`src/rtl/wb_scoreboard_if.sv`:
```
// Writeback/scoreboard bus: decode issue port, ALU and load result offers,
// and the registered register-file write port.
interface wb_scoreboard_if #(
   parameter int unsigned mode = 32,
   parameter int unsigned aw   = 5
);
   logic            issue_valid;
   logic            issue_wr;
   logic [aw-1:0]   issue_rd;
   logic [aw-1:0]   issue_rs1;
   logic [aw-1:0]   issue_rs2;
   logic            hazard;

   logic            alu_valid;
   logic [aw-1:0]   alu_rd;
   logic [mode-1:0] alu_data;
   logic            alu_ready;

   logic            ld_valid;
   logic [aw-1:0]   ld_rd;
   logic [mode-1:0] ld_data;
   logic            ld_ready;

   logic            write;
   logic [aw-1:0]   sel_write_reg;
   logic [mode-1:0] data_in;
   logic            err;

   modport slave (
      input  issue_valid, issue_wr, issue_rd, issue_rs1, issue_rs2,
      input  alu_valid, alu_rd, alu_data,
      input  ld_valid, ld_rd, ld_data,
      output hazard, alu_ready, ld_ready,
      output write, sel_write_reg, data_in, err
   );

   modport master (
      output issue_valid, issue_wr, issue_rd, issue_rs1, issue_rs2,
      output alu_valid, alu_rd, alu_data,
      output ld_valid, ld_rd, ld_data,
      input  hazard, alu_ready, ld_ready,
      input  write, sel_write_reg, data_in, err
   );
endinterface

```
`src/rtl/wb_scoreboard.sv`:
```
// Writeback arbiter (ALU vs load, round-robin) feeding the register file's
// single registered write port, plus per-register pending scoreboard that
// raises a decode stall on RAW/WAW hazards.
module wb_scoreboard #(
   parameter int unsigned mode       = 32,
   parameter int unsigned reg_number = 32
) (
   input logic            clk,
   input logic            reset_n,
   wb_scoreboard_if.slave bus
);
   localparam int unsigned aw = $clog2(reg_number);

   typedef enum logic {
      GRANT_ALU = 1'b0,
      GRANT_LD  = 1'b1
   } grant_e;

   logic [reg_number-1:0] pending_q, pending_d;
   grant_e                last_grant_q, last_grant_d;
   logic                  write_q, write_d;
   logic [aw-1:0]         sel_write_reg_q, sel_write_reg_d;
   logic [mode-1:0]       data_in_q, data_in_d;
   logic                  err_q, err_d;

   logic                  hazard_c;
   logic                  issue_c;
   logic                  alu_gnt_c;
   logic                  ld_gnt_c;
   logic [aw-1:0]         acc_rd_c;
   logic [mode-1:0]       acc_data_c;

   // Stall decode while any operand or the destination awaits writeback
   always_comb begin
      hazard_c = 1'b0;
      if (bus.issue_valid) begin
         hazard_c = pending_q[bus.issue_rs1] | pending_q[bus.issue_rs2] |
                    (bus.issue_wr & pending_q[bus.issue_rd]);
      end
      issue_c = bus.issue_valid & ~hazard_c;
   end

   // Round-robin grant: on a tie the source not granted last time wins
   always_comb begin
      alu_gnt_c = 1'b0;
      ld_gnt_c  = 1'b0;
      if (bus.alu_valid && bus.ld_valid) begin
         if (last_grant_q == GRANT_ALU) ld_gnt_c  = 1'b1;
         else                           alu_gnt_c = 1'b1;
      end else begin
         alu_gnt_c = bus.alu_valid;
         ld_gnt_c  = bus.ld_valid;
      end
      acc_rd_c   = ld_gnt_c ? bus.ld_rd   : bus.alu_rd;
      acc_data_c = ld_gnt_c ? bus.ld_data : bus.alu_data;
   end

   // Next state: pending clear on write, set on issue (set applied last so
   // it wins), accepted result loads the write port, sticky error
   always_comb begin
      pending_d       = pending_q;
      last_grant_d    = last_grant_q;
      write_d         = 1'b0;
      sel_write_reg_d = sel_write_reg_q;
      data_in_d       = data_in_q;
      err_d           = err_q;

      if (write_q) pending_d[sel_write_reg_q] = 1'b0;
      if (issue_c && bus.issue_wr && (bus.issue_rd != '0)) pending_d[bus.issue_rd] = 1'b1;

      if (alu_gnt_c || ld_gnt_c) begin
         last_grant_d = ld_gnt_c ? GRANT_LD : GRANT_ALU;
         if (acc_rd_c != '0) begin
            write_d         = 1'b1;
            sel_write_reg_d = acc_rd_c;
            data_in_d       = acc_data_c;
            if (!pending_q[acc_rd_c]) err_d = 1'b1;
         end
      end
   end

   // State registers
   always_ff @(posedge clk or negedge reset_n) begin
      if (!reset_n) begin
         pending_q       <= '0;
         last_grant_q    <= GRANT_ALU;
         write_q         <= 1'b0;
         sel_write_reg_q <= '0;
         data_in_q       <= '0;
         err_q           <= 1'b0;
      end else begin
         pending_q       <= pending_d;
         last_grant_q    <= last_grant_d;
         write_q         <= write_d;
         sel_write_reg_q <= sel_write_reg_d;
         data_in_q       <= data_in_d;
         err_q           <= err_d;
      end
   end

   assign bus.hazard        = hazard_c;
   assign bus.alu_ready     = alu_gnt_c;
   assign bus.ld_ready      = ld_gnt_c;
   assign bus.write         = write_q;
   assign bus.sel_write_reg = sel_write_reg_q;
   assign bus.data_in       = data_in_q;
   assign bus.err           = err_q;
endmodule

```
`src/flat_wrapper.sv`:
```
// flat-port wrapper written by rule: the top's interface ports become plain ports
module wb_scoreboard_flat 
#(
   parameter int unsigned mode       = 32,
   parameter int unsigned reg_number = 32
)
  (clk, reset_n, bus_issue_valid, bus_issue_wr, bus_issue_rd, bus_issue_rs1, bus_issue_rs2, bus_alu_valid, bus_alu_rd, bus_alu_data, bus_ld_valid, bus_ld_rd, bus_ld_data, bus_hazard, bus_alu_ready, bus_ld_ready, bus_write, bus_sel_write_reg, bus_data_in, bus_err);
  wb_scoreboard_if #(.mode(mode), .aw((5))) bus_i ();
  input logic clk;
  input logic reset_n;
  input wire logic [$bits(bus_i.issue_valid)-1:0] bus_issue_valid;
  input wire logic [$bits(bus_i.issue_wr)-1:0] bus_issue_wr;
  input wire logic [$bits(bus_i.issue_rd)-1:0] bus_issue_rd;
  input wire logic [$bits(bus_i.issue_rs1)-1:0] bus_issue_rs1;
  input wire logic [$bits(bus_i.issue_rs2)-1:0] bus_issue_rs2;
  input wire logic [$bits(bus_i.alu_valid)-1:0] bus_alu_valid;
  input wire logic [$bits(bus_i.alu_rd)-1:0] bus_alu_rd;
  input wire logic [$bits(bus_i.alu_data)-1:0] bus_alu_data;
  input wire logic [$bits(bus_i.ld_valid)-1:0] bus_ld_valid;
  input wire logic [$bits(bus_i.ld_rd)-1:0] bus_ld_rd;
  input wire logic [$bits(bus_i.ld_data)-1:0] bus_ld_data;
  output wire logic [$bits(bus_i.hazard)-1:0] bus_hazard;
  output wire logic [$bits(bus_i.alu_ready)-1:0] bus_alu_ready;
  output wire logic [$bits(bus_i.ld_ready)-1:0] bus_ld_ready;
  output wire logic [$bits(bus_i.write)-1:0] bus_write;
  output wire logic [$bits(bus_i.sel_write_reg)-1:0] bus_sel_write_reg;
  output wire logic [$bits(bus_i.data_in)-1:0] bus_data_in;
  output wire logic [$bits(bus_i.err)-1:0] bus_err;
  assign bus_i.issue_valid = bus_issue_valid;
  assign bus_i.issue_wr = bus_issue_wr;
  assign bus_i.issue_rd = bus_issue_rd;
  assign bus_i.issue_rs1 = bus_issue_rs1;
  assign bus_i.issue_rs2 = bus_issue_rs2;
  assign bus_i.alu_valid = bus_alu_valid;
  assign bus_i.alu_rd = bus_alu_rd;
  assign bus_i.alu_data = bus_alu_data;
  assign bus_i.ld_valid = bus_ld_valid;
  assign bus_i.ld_rd = bus_ld_rd;
  assign bus_i.ld_data = bus_ld_data;
  assign bus_hazard = bus_i.hazard;
  assign bus_alu_ready = bus_i.alu_ready;
  assign bus_ld_ready = bus_i.ld_ready;
  assign bus_write = bus_i.write;
  assign bus_sel_write_reg = bus_i.sel_write_reg;
  assign bus_data_in = bus_i.data_in;
  assign bus_err = bus_i.err;
  wb_scoreboard #(.mode(mode), .reg_number(reg_number)) u_core (.clk(clk), .reset_n(reset_n), .bus(bus_i));
endmodule
```
`config.mk`:
```
export PLATFORM = asap7
export DESIGN_NAME = wb_scoreboard_flat
export DESIGN_NICKNAME = d
export VERILOG_FILES = /design/src/rtl/wb_scoreboard_if.sv /design/src/rtl/wb_scoreboard.sv /design/src/flat_wrapper.sv
export SDC_FILE = /design/constraint.sdc
export NUM_CORES = 1
export LEC_CHECK = 0
export ABC_CLOCK_PERIOD_IN_PS = 1620
export BUFFER_PORTS_ARGS = -buffer_cell BUFx2_ASAP7_75t_R
export CORE_MARGIN = 1
export CORE_UTILIZATION = 40
export CORNER = WC
export DETAILED_ROUTE_END_ITERATION = 8
export GPL_TIMING_DRIVEN = 0
export HOLD_SLACK_MARGIN = 12.0
export PLACE_DENSITY = 0.6
export SLEW_MARGIN = 20
export SYNTH_ARGS = -nofsm -noshare
export SYNTH_HDL_FRONTEND = slang
export SYNTH_SLANG_ARGS = --single-unit
```
`constraint.sdc`:
```
# times in ps, capacitances in fF
create_clock -name clk -period 1620 [get_ports clk]
set_input_delay 324 -clock clk [delete_from_list [all_inputs] [get_ports clk]]
set_output_delay 324 -clock clk [all_outputs]
set_load 2 [all_outputs]
```
# After elaboration in Yosys (flattened, before gate mapping)
# Cells that the tools add are included.
[classes]
n_mul = 0
eq_ne = 0
div_mod_pow = 0
n_shift = 0
n_mux = 24
add_sub_neg = 0
reduce_logical = 10
order_cmp = 7
n_bitwise = 9
[op_table]
columns = ["cell", "n"]
rows = [
  ["two-way mux 32 bit", 3],
  ["bitwise AND 32 bit", 1],
  ["inverter 32 bit", 1],
  ["OR 32 bit", 1],
  ["less-than comparator 5 x 6 -> 1 bit (second input constant)", 5],
  ["binary-select mux 1 bit (select 5 bit)", 4],
  ["two-way mux 1 bit", 14],
  ["demux 1 bit (select 5 bit)", 2],
  [">= comparator 5 x 1 -> 1 bit (second input constant)", 2],
  ["nonzero test 5 bit", 2],
  ["logical AND 1 bit", 5],
  ["two-way mux 5 bit", 1],
  ["AND reduction 3 bit", 1],
  ["bitwise AND 1 bit", 2],
  ["inverter 1 bit", 2],
  ["OR 1 bit", 2],
  ["AND reduction 2 bit", 1],
  ["logical OR 1 bit", 1],
]
[totals]
word_cells = 56
ram_bits = 0
ff_bits = 72
rom_bits = 0
latchBits = 0
n_memories = 0
output_inout_bits = 42
input_bits = 95

# Logic depth before layout (Yosys ltp)
# Gate-level depths: netlist of the first run.
[logic_depth]
word_depth = 10
mapped_depth = 11
depth_no_buf = 9

# Worst setup path after synthesis of the first run
# Ideal clock, no wire load.
[synth_timing]
path_kind = "in2out"
start = "input port bus_issue_rd[1]"
end = "output port bus_hazard"
cell_stages = 10
slack_ps = 615.7
required_time_ps = 1296.0
arrival_ps = 680.3
path_buffers = 3
cell_sequence = "BUFx2 -> BUFx3 -> NOR2x1 -> AO21x1 -> AO32x1 -> AOI211x1 -> AO31x2 -> OA221x2 -> BUFx6f -> NOR2x1"
[synth_between]
elab_chain_len = 5
[synth_lines]
columns = ["item", "line_no", "rtl"]
rows = [
  ["from (decl)", "flat_wrapper.sv:13", "input wire logic [$bits(bus_i.issue_rd)-1:0] bus_issue_rd;"],
  ["binary-select mux 1 bit (select 5 bit)", "wb_scoreboard.sv:38", "(bus.issue_wr & pending_q[bus.issue_rd]);"],
  ["two-way mux 1 bit (not written as such)", "wb_scoreboard.sv:38", ""],
  ["bitwise AND 1 bit", "wb_scoreboard.sv:38", ""],
  ["OR 1 bit", "wb_scoreboard.sv:37", "hazard_c = pending_q[bus.issue_rs1] | pending_q[bus.issue_rs2] |"],
  ["two-way mux 1 bit", "wb_scoreboard.sv:36", "if (bus.issue_valid) begin"],
  ["to (decl)", "flat_wrapper.sv:22", "output wire logic [$bits(bus_i.hazard)-1:0] bus_hazard;"],
]
# No other way between the ends. The select of a mux whose other input is x is not followed.

# Worst setup path after layout of the first run
[layout_timing]
start = "input port bus_issue_rs1[0]"
end = "output port bus_hazard"
[layout_between]
elab_chain_len = 5
[layout_lines]
columns = ["item", "line_no", "rtl"]
rows = [
  ["from (decl)", "flat_wrapper.sv:14", "input wire logic [$bits(bus_i.issue_rs1)-1:0] bus_issue_rs1;"],
  ["binary-select mux 1 bit (select 5 bit)", "wb_scoreboard.sv:37", ""],
  ["two-way mux 1 bit (not written as such)", "wb_scoreboard.sv:37", ""],
  ["OR 1 bit (2 in series)", "wb_scoreboard.sv:37", ""],
  ["two-way mux 1 bit", "wb_scoreboard.sv:36", ""],
]
# No other way between the ends. The select of a mux whose other input is x is not followed.

==> results of run 1 <==
worst max path at each step:
stage / end / slack (ps)
after floorplan: bus_hazard / 616
after global placement: bus_hazard / 523
after detailed placement: bus_hazard / 525
after CTS: bus_hazard / 524
after global routing: bus_hazard / 508
final: bus_hazard / 521
worst register-to-register path: stages, from the launching register on:
cell and delay, ps:
DFFASRHQNx1 135, AND2x2 52, AO21x1 33, AO22x1 40, OR4x1 58, OA211x2 56
OA221x2 69, BUFx6f 43, AO32x1 52, BUFx3 31
per-stage QoR:
step / hold slack [ps] / utilization, % / power [W]
CTS: 105.7 / 50.08 / 0.0001232
detailed placement: 105.0 / 49.28 / 0.00009637
global placement: 105.4 / 48.94 / 0.00009559
global route: 108.0 / 50.08 / 0.0001276
floorplan: 93.18 / - / 0.00008140
finish: 104.9 / 50.08 / 0.0001230
layout by cell type (no fill, tap or decap), drive strengths merged:
master / count
AO31: 1
AOI22: 1
DFFASRHQN: 72
AND5: 1
OA221: 1
OR2: 39
AO221: 11
AO21: 80
NOR2: 24
OAI22: 1
INV: 105
TIEHI: 72
NAND2: 55
OA21: 46
OA211: 38
AOI211: 7
OAI21: 4
OR3: 4
OR4: 7
AO22: 6
AND3: 19
BUF: 218
OA22: 2
AO32: 32
AND4: 5
AND2: 53
AOI21: 8
cell families after synthesis:
group | Yosys count | synth area share (%)
flip-flops | 72 | 33.26
AO/OA/AOI/OAI | 238 | 31.59
AND/OR/NAND/NOR | 207 | 22.32
buffers and inverters | 171 | 12.78
other | 1 | 0.05330
cells in the mapped netlist:
cell type    instances  area [um^2]
INVx1               96        4.199
AO21x1              80        6.998
DFFASRHQNx1         72        27.29
NAND2x1             55        4.811
AND2x2              53        4.636
OA21x2              46        4.695
OR2x2               39        3.412
OA211x2             38        4.432
BUFx2               35        2.552
BUFx3               33        2.887
AO32x1              32        3.732
NOR2x1              24        2.100
AND3x1              19        1.662
AO221x1             11        1.604
AOI21x1              8       0.9331
AOI211x1             7        1.225
OR4x1                7       0.7144
AO22x1               6       0.7873
AND4x1               5       0.5103
BUFx6f               5       0.7290
OAI21x1              4       0.4666
OR3x1                4       0.3499
INVx2                2       0.1166
OA22x2               2       0.2916
AND5x1               1       0.1166
AO31x2               1       0.2333
AOI22x1              1       0.1458
OA221x2              1       0.2333
OAI22x1              1       0.1458
TIEHIx1              1      0.04374
layout make-up:
| type | instances | area [um^2] |
|---|---|---|
| Tie cell | 72 | 3.149 |
| Clock buffer | 9 | 0.9185 |
| Clock inverter | 7 | 0.6853 |
| Fill cell | 1138 | 99.92 |
| Multi-Input combinational cell | 445 | 44.24 |
| Tap cell | 104 | 3.033 |
| Inverter | 98 | 4.316 |
| Buffer | 73 | 6.167 |
| Sequential cell | 72 | 27.29 |
| Timing Repair Buffer | 136 | 10.44 |
where the power goes:
group / internal, W / leakage, nW / switching [W]
combinational: 0.0000269 / 852 / 0.0000259
clock: 0.00000992 / 26.5 / 0.0000171
sequential: 0.0000375 / 162 / 0.00000461
per-layer routing:
metal	global-route usage, %	up-vias	part of all wire, %
M1	-	2694	-
M2	23.27	3849	35
M3	20.98	644	47
M4	4.239	120	13
M5	4.015	0	4.8
M6	0	0	0
M7	0	-	0
==> qor.yml, run 1 <==
grt_overflow: 0
min_period_ps: 1099
path_class: "input port to output pin"
htreeDepth: 3
insertion_delay_ps: 96
critPathMaxFanout: 10
crit_family: "compound AO/OA/AOI/OAI gates"
startpoint: "bus_issue_rs1[0]"
max_freq_mhz: 910.2
port_buffers: 134
fin_area_um2: 100.2
dp_cells: 1000
ys_seq_area_share_pct: 33.26
drtAntennaViolNets: 0
r2r_slack_ps: 1051
tns_ps: 0
clockRootBuffer: "BUFx4"
crit_cells: 11
syn_area_um2: 82.06
drt_first_iter_violations: 140
rr_endpoint: "u_core.pending_q[10]"
drv_cap: 0
setup_violations: 0
drc: 0
powerDensity_nw_per_um2: 1227
cts_buffers: 9
fin_cells: 1016
core-area_um2: 200.2
setup_ws_ps: 521.3
path_buf_inv: 4
place.detailed.hpwl_mm: 1.846
postCtsHoldBufs: 0
irDropWorstVdd_v: 0.0004456
die_h_um: 16.32
cts_resized: 0
ios: 137
end_kind: "output pin"
reg2reg_from: "u_core.pending_q[27]"
cts.clk_slew.worst_paths_ps: 38
dp_slack_ps: 525.4
cts_sinks: 72
antennaDiodeCount: 0
yosys_warnings: 1
rsz0062_at_grt: "false"
dr.pass1.iters: 4
period_share_pct: 67.82
route.detailed.vias_per_inst: 7.192
globalplace.congestion: 0.6129
syn_area_per_cell_um2: 0.1191
finClkSkew_ps: 7.173
status: "completed"
hold_viol_final: 0
min_to: "u_core.bus.data_in[15]"
cpMaxStageDelayCell: "OA221x2"
synth_cell_type_count: 30
nets: 1002
hold_path_depth: 2
worst_pin_slew_ps: 129.7
rows: 52
m4_length_um: 302
wl_mm: 2.344
grt_util_all_layers_pct: 10.71
crit_arrival_ps: 775
rr_worst_depth: 9
cp_data_required_time_ps: 1296
num_vias: 7307
startpoint_type: "input port"
max-slew-margin-rel_pct: 59.46
wl_m2_um: 815
cts_max_path_buffers: 2
slowest_delay_ps: 70
die_w_um: 16.32
holdCritPathClass: "flip-flop to flip-flop"
syn_to_final_growth_pct: 22.16
dpl_cell_area_um2: 98.63
grt_max_degree: 29
p_leak_nw: 1040
dieArea_um2: 266.4
cts_tree: "done"
drive_gt1_share_pct: 44.63
cts_setup_buffers: 0
grt_pass1_vias: 6975
slew_viol_final: 0
wl_m3_mm: 1.112
routedWlPerCell_um: 2.307
grt_pass1_wl_mm: 3.587
synth_seq_cells: 72
cp_cell_sequence: "BUFx2 > BUFx6f > AND2x2 > AO21x1 > AO22x1 > OR3x1 > OA211x2 > OA221x2 > BUFx6f > NOR2x1 > BUFx2"
syn_inst: 689
initial_core_util_pct: 41.00
min-delay-start: "u_core.bus.data_in[15]"
(Power assumes the default switching activity.)
==> inputs of run 2 (changes only) <==
Settings changed: ABC_CLOCK_PERIOD_IN_PS 1620 to 950, PLACE_DENSITY 0.6 to 0.62.
Clock period 1620 ps to 950 ps, I/O delays scaled along.
==> run 2 against run 1 <==
  * Largest cell class unchanged
  * Sequential power up 70%
  * Critical path type unchanged
  * Die area unchanged
  * Largest power group unchanged
  * Clock power up 96%
==> qor.yml, run 2 (synthesis gave the netlist of run 1 again) <==
combPwrFrac_pct: 42.0
grt_util_all_layers_pct: 10.30
cts_sinks: 72
setup_violations: 0
routedWlPerCell_um: 2.194
status: "completed"
min-delay-start: "u_core.bus.err"
rr_worst_depth: 9
initial_core_util_pct: 41.00
htreeDepth: 3
power.switching_w: 0.00007682
slew_viol_final: 0
rows: 52
swShare_pct: 35.62
drc: 0
powerDensity_nw_per_um2: 2139
drv_cap: 0
crit_arrival_ps: 632
globalplace.congestion: 0.5870
clockRootBuffer: "BUFx4"
cts_buffers: 9
worst_pin_slew_ps: 122.2
max_freq_mhz: 1216
core-area_um2: 200.2
final_cell_mix: "BUFx2 (169), INVx1 (96), AO21x1 (80)"
nets: 1003
die_w_um: 16.32
finClkSkew_ps: 7.561
startpoint_type: "input port"
route.detailed.vias_per_inst: 6.971
cts.clk_slew.worst_paths_ps: 35
grt_pass1_vias: 6483
place.detailed.hpwl_mm: 1.777
cts_setup_buffers: 0
dieArea_um2: 266.4
holdCritPathClass: "flip-flop to flip-flop"
min_period_ps: 822.4
cts_tree: "done"
hold_viol_final: 0
grt_overflow: 0
end_kind: "output pin"
grt_max_degree: 29
power.total_w: 0.0002156
path_class: "input port to output pin"
drtAntennaViolNets: 0
irDropWorstVdd_v: 0.0007513
hold_path_depth: 2
cts_max_path_buffers: 2
r2r_slack_ps: 380
max-slew-margin-rel_pct: 61.81
drt_first_iter_violations: 212
dpl_cell_area_um2: 98.87
min_to: "u_core.bus.err"
tns_ps: 0
pwr-share-seq_pct: 33.3
fillers: 1251
fin_area_um2: 100.8
reg2reg_from: "u_core.last_grant_q"
drive_gt1_share_pct: 44.69
rr_endpoint: "u_core.bus.data_in[12]"
grt_pass1_wl_mm: 3.426
port_buffers: 134
rsz0062_at_grt: "false"
critPathMaxFanout: 10
period_share_pct: 86.57
antennaDiodeCount: 0
postCtsHoldBufs: 0
p_int_w: 0.0001378
cp_data_required_time_ps: 760
power_frac_clock_pct: 24.7
num_vias: 7089
wl_mm: 2.231
insertion_delay_ps: 94
layout_commonest_cell: "BUFx2"
die_h_um: 16.32
dr.pass1.iters: 4
syn_to_final_growth_pct: 22.89
cts_resized: 0
p_leak_nw: 1054
ios: 137
## run 2: cell types whose count changed in the layout (fill, tap and decap cells not counted), sizes merged
cell  delta
INV      -5
BUF      +6
## run 2: how the worst max path moves through the flow
| stage | from | to | slack (ps) | cells past startpoint |
|---|---|---|---|---|
| CTS | bus_issue_rs1[0] | bus_hazard | 127 | 11 |
| finish | bus_issue_rs1[0] | bus_hazard | 128 | 11 |
| global route | bus_issue_rs1[0] | bus_hazard | 112 | 11 |
| global placement | bus_issue_rs1[0] | bus_hazard | 126 | 11 |
| floorplan | bus_issue_rd[1] | bus_hazard | 214 | 10 |
| detailed placement | bus_issue_rs1[0] | bus_hazard | 127 | 11 |
## run 2: power groups by stage
stage	combinational [W]	sequential, W	clock, W
4_1_cts	0.0000907	0.0000715	0.0000539
3_5_place_dp	0.0000904	0.0000730	0
2_1_floorplan	0.0000675	0.0000707	0
6_report	0.0000906	0.0000718	0.0000532
5_1_grt	0.0000951	0.0000721	0.0000560
3_3_place_gp	0.0000894	0.0000730	0
## run 2: final cells by class
cell class / count / area [um^2] / area share [%]
clock buffers: 14 / 1.750 / 1.735
well taps: 104 / 3.033 / 3.008
tie cells: 72 / 3.149 / 3.123
clock inverters: 2 / 0.2187 / 0.2169
flip-flops and latches: 72 / 27.29 / 27.07
repair buffers: 137 / 10.67 / 10.58
inverters: 98 / 4.316 / 4.280
plain buffers: 73 / 6.167 / 6.116
multi-input cells: 445 / 44.24 / 43.87
## run 2: layer usage
metal | share of wire [%] | up-vias | wire, um | GRT usage (%)
M7 | 0 | - | 0 | 0
M1 | - | 2696 | - | -
M5 | 4.0 | 0 | 90 | 3.308
M2 | 39 | 3829 | 867 | 24.32
M6 | 0 | 0 | 0 | 0
M3 | 47 | 464 | 1045 | 19.64
M4 | 10 | 100 | 227 | 3.246
## run 2: through the flow
stage          cells  utilization, %  hold slack, ps  setup WS [ps]
3_5_place_dp    1001           49.40           104.9          127.4
6_report        1017           50.38           103.5          127.6
3_3_place_gp     998           48.94           104.2          126.5
2_1_floorplan    760               -           93.18          213.7
5_1_grt         1017           50.38           107.4          111.9
4_1_cts         1017           50.38           104.9          126.6
## run 2: critical path, stage by stage
cell and delay, ps:
BUFx2 38, BUFx6f 39, AND2x2 32, AO21x1 34, AO22x1 39, OR3x1 42, OA211x2 56, OA221x2 70
BUFx6f 41, NOR2x1 15, BUFx2 32
==> inputs of run 3 (changes only) <==
--- a/config.mk
+++ b/config.mk
@@ -9,10 +9,10 @@
 export BUFFER_PORTS_ARGS = -buffer_cell BUFx2_ASAP7_75t_R
 export CORE_MARGIN = 1
-export CORE_UTILIZATION = 40
+export CORE_UTILIZATION = 46
 export CORNER = WC
 export DETAILED_ROUTE_END_ITERATION = 8
 export GPL_TIMING_DRIVEN = 0
 export HOLD_SLACK_MARGIN = 12.0
-export PLACE_DENSITY = 0.62
+export PLACE_DENSITY = 0.7
 export SLEW_MARGIN = 20
 export SYNTH_ARGS = -nofsm -noshare
==> constraint.sdc (replaced) <==
# times in ps, capacitances in fF
create_clock -name clk -period 950 [get_ports clk]
set_input_delay 142.5 -clock clk [delete_from_list [all_inputs] [get_ports clk]]
set_output_delay 142.5 -clock clk [all_outputs]
set_load 2 [all_outputs]
==> run 3 against run 2 <==
  * Routed wire length decreased by 2.9%
  * First-iteration DRC count increased by 20%
  * Clock power decreased by 7.1%
  * Hold slack got worse by 45 ps
==> qor.yml, run 3 (synthesis gave the netlist of run 1 again) <==
fin_cells: 1009
grt_overflow: 0
cts.clk_slew.worst_paths_ps: 35
route.detailed.vias_per_inst: 7.122
core-area_um2: 175.7
drtAntennaViolNets: 0
clockRootBuffer: "BUFx4"
dp_cells: 994
cts_setup_buffers: 0
path_class: "flip-flop to output pin"
startpoint_type: "flip-flop"
rows: 49
cts_tree: "done"
cts_buffers: 9
critPathMaxFanout: 10
port_buffers: 134
initial_core_util_pct: 46.69
fillers: 1046
slew_viol_final: 0
tns_ps: 0
grt_max_degree: 29
status: "completed"
layout_commonest_cell: "BUFx2"
place.detailed.hpwl_mm: 1.716
cp_cell_sequence: "AND2x2 > AO21x1 > AO22x1 > OR4x1 > OA211x2 > OA221x2 > BUFx6f > NOR2x1 > BUFx2"
antennaDiodeCount: 0
p_leak_nw: 1045
globalplace.congestion: 0.6061
drc: 0
rr_worst_depth: 9
num_vias: 7186
seqCellArea_um2: 27.29
die_w_um: 15.36
rsz0062_at_grt: "false"
period_share_pct: 79.19
htreeDepth: 3
postCtsHoldBufs: 0
max_freq_mhz: 1329
multiInputGateArea_um2: 44.24
cp_data_required_time_ps: 808
hold_viol_final: 0
grt_pass1_vias: 6426
cpMaxStageDelayCell: "DFFASRHQNx1"
cts_max_path_buffers: 2
final_cell_mix: "BUFx2 (168), INVx1 (96), AO21x1 (80)"
routedWlPerCell_um: 2.147
dieArea_um2: 235.8
grt_util_all_layers_pct: 11.25
insertion_delay_ps: 93
min_period_ps: 752.3
nets: 1002
irDropWorstVdd_v: 0.0007324
wl_mm: 2.166
drt_first_iter_violations: 255
max-slew-margin-rel_pct: 61.18
post-route-util_pct: 57.04
slowest_delay_ps: 126
wl_m3_mm: 1.021
crit_arrival_ps: 610
powerDensity_nw_per_um2: 2110
holdCritPathClass: "input port to asynchronous set/reset pin"
end_kind: "output pin"
grt_pass1_wl_mm: 3.284
drv_cap: 0
ios: 137
cts_sinks: 72
drive_gt1_share_pct: 44.57
m4_length_um: 279
worst_pin_slew_ps: 124.2
die_h_um: 15.36
dr.pass1.iters: 4
syn_to_final_growth_pct: 22.16
finClkSkew_ps: 7.346
setup_violations: 0
wl_m2_um: 773
cts_resized: 0
run 3: cell types whose count changed in the layout (fill, tap and decap cells not counted):
cell	delta
BUFx12	-1
BUFx2	-1
BUFx8	-1
INVx3	+1
INVx4	+1
INVx5	-1
run 3: critical path: cells and delay by family (launching register included):
family | cells | cell delay (ps)
DFF | 1 | 126
buffers and inverters | 2 | 71
and+or+nand+nor | 3 | 122
AOI/OAI and AO/OA | 4 | 196
run 3: area by class of cell:
class / instances / area share, %
plain buffers: 73 / 6.153
flip-flops and latches: 72 / 27.23
well taps: 98 / 2.851
clock buffers: 12 / 1.498
multi-input cells: 445 / 44.13
inverters: 98 / 4.305
repair buffers: 136 / 10.41
clock inverters: 3 / 0.2764
tie cells: 72 / 3.142
run 3: per-layer routing:
| metal | track usage (%) | part of all wire (%) |
|---|---|---|
| M7 | 0 | 0 |
| M6 | 0 | 0 |
| M5 | 3.419 | 4.2 |
| M4 | 4.174 | 13 |
| M3 | 21.89 | 47 |
| M2 | 25.66 | 36 |
run 3: path summary, 6_finish.rpt:
check	slack, ps	to	startpoint
setup reg to reg	385	u_core.bus.data_in[12]	u_core.last_grant_q
max in group asynchronous	743	u_core.bus.data_in[17]	reset_n
min in group clk	89	u_core.last_grant_q	bus_alu_valid
setup / recovery	198	bus_hazard	u_core.pending_q[27]
hold reg to reg	105	u_core.bus.err	u_core.bus.err
hold / removal	58	u_core.pending_q[1]	reset_n
run 3: power by group:
part | total, W | switching (W) | internal [W]
Clock | 0.0000494 | 0.0000250 | 0.0000244
Combinational | 0.0000904 | 0.0000438 | 0.0000458
Sequential | 0.0000717 | 0.00000740 | 0.0000641
run 3: metrics by stage:
stage          worst slack, ps  total power [W]  hold slack [ps]  cell area [um^2]
5_1_grt                  180.7        0.0002189            53.38             100.2
6_report                 197.7        0.0002115            58.15             100.2
3_5_place_dp             225.6        0.0001627            104.9             98.46
4_1_cts                  198.9        0.0002117            58.04             100.2
3_3_place_gp             226.8        0.0001618            104.1             97.79
2_1_floorplan            308.7        0.0001382            93.18             85.16
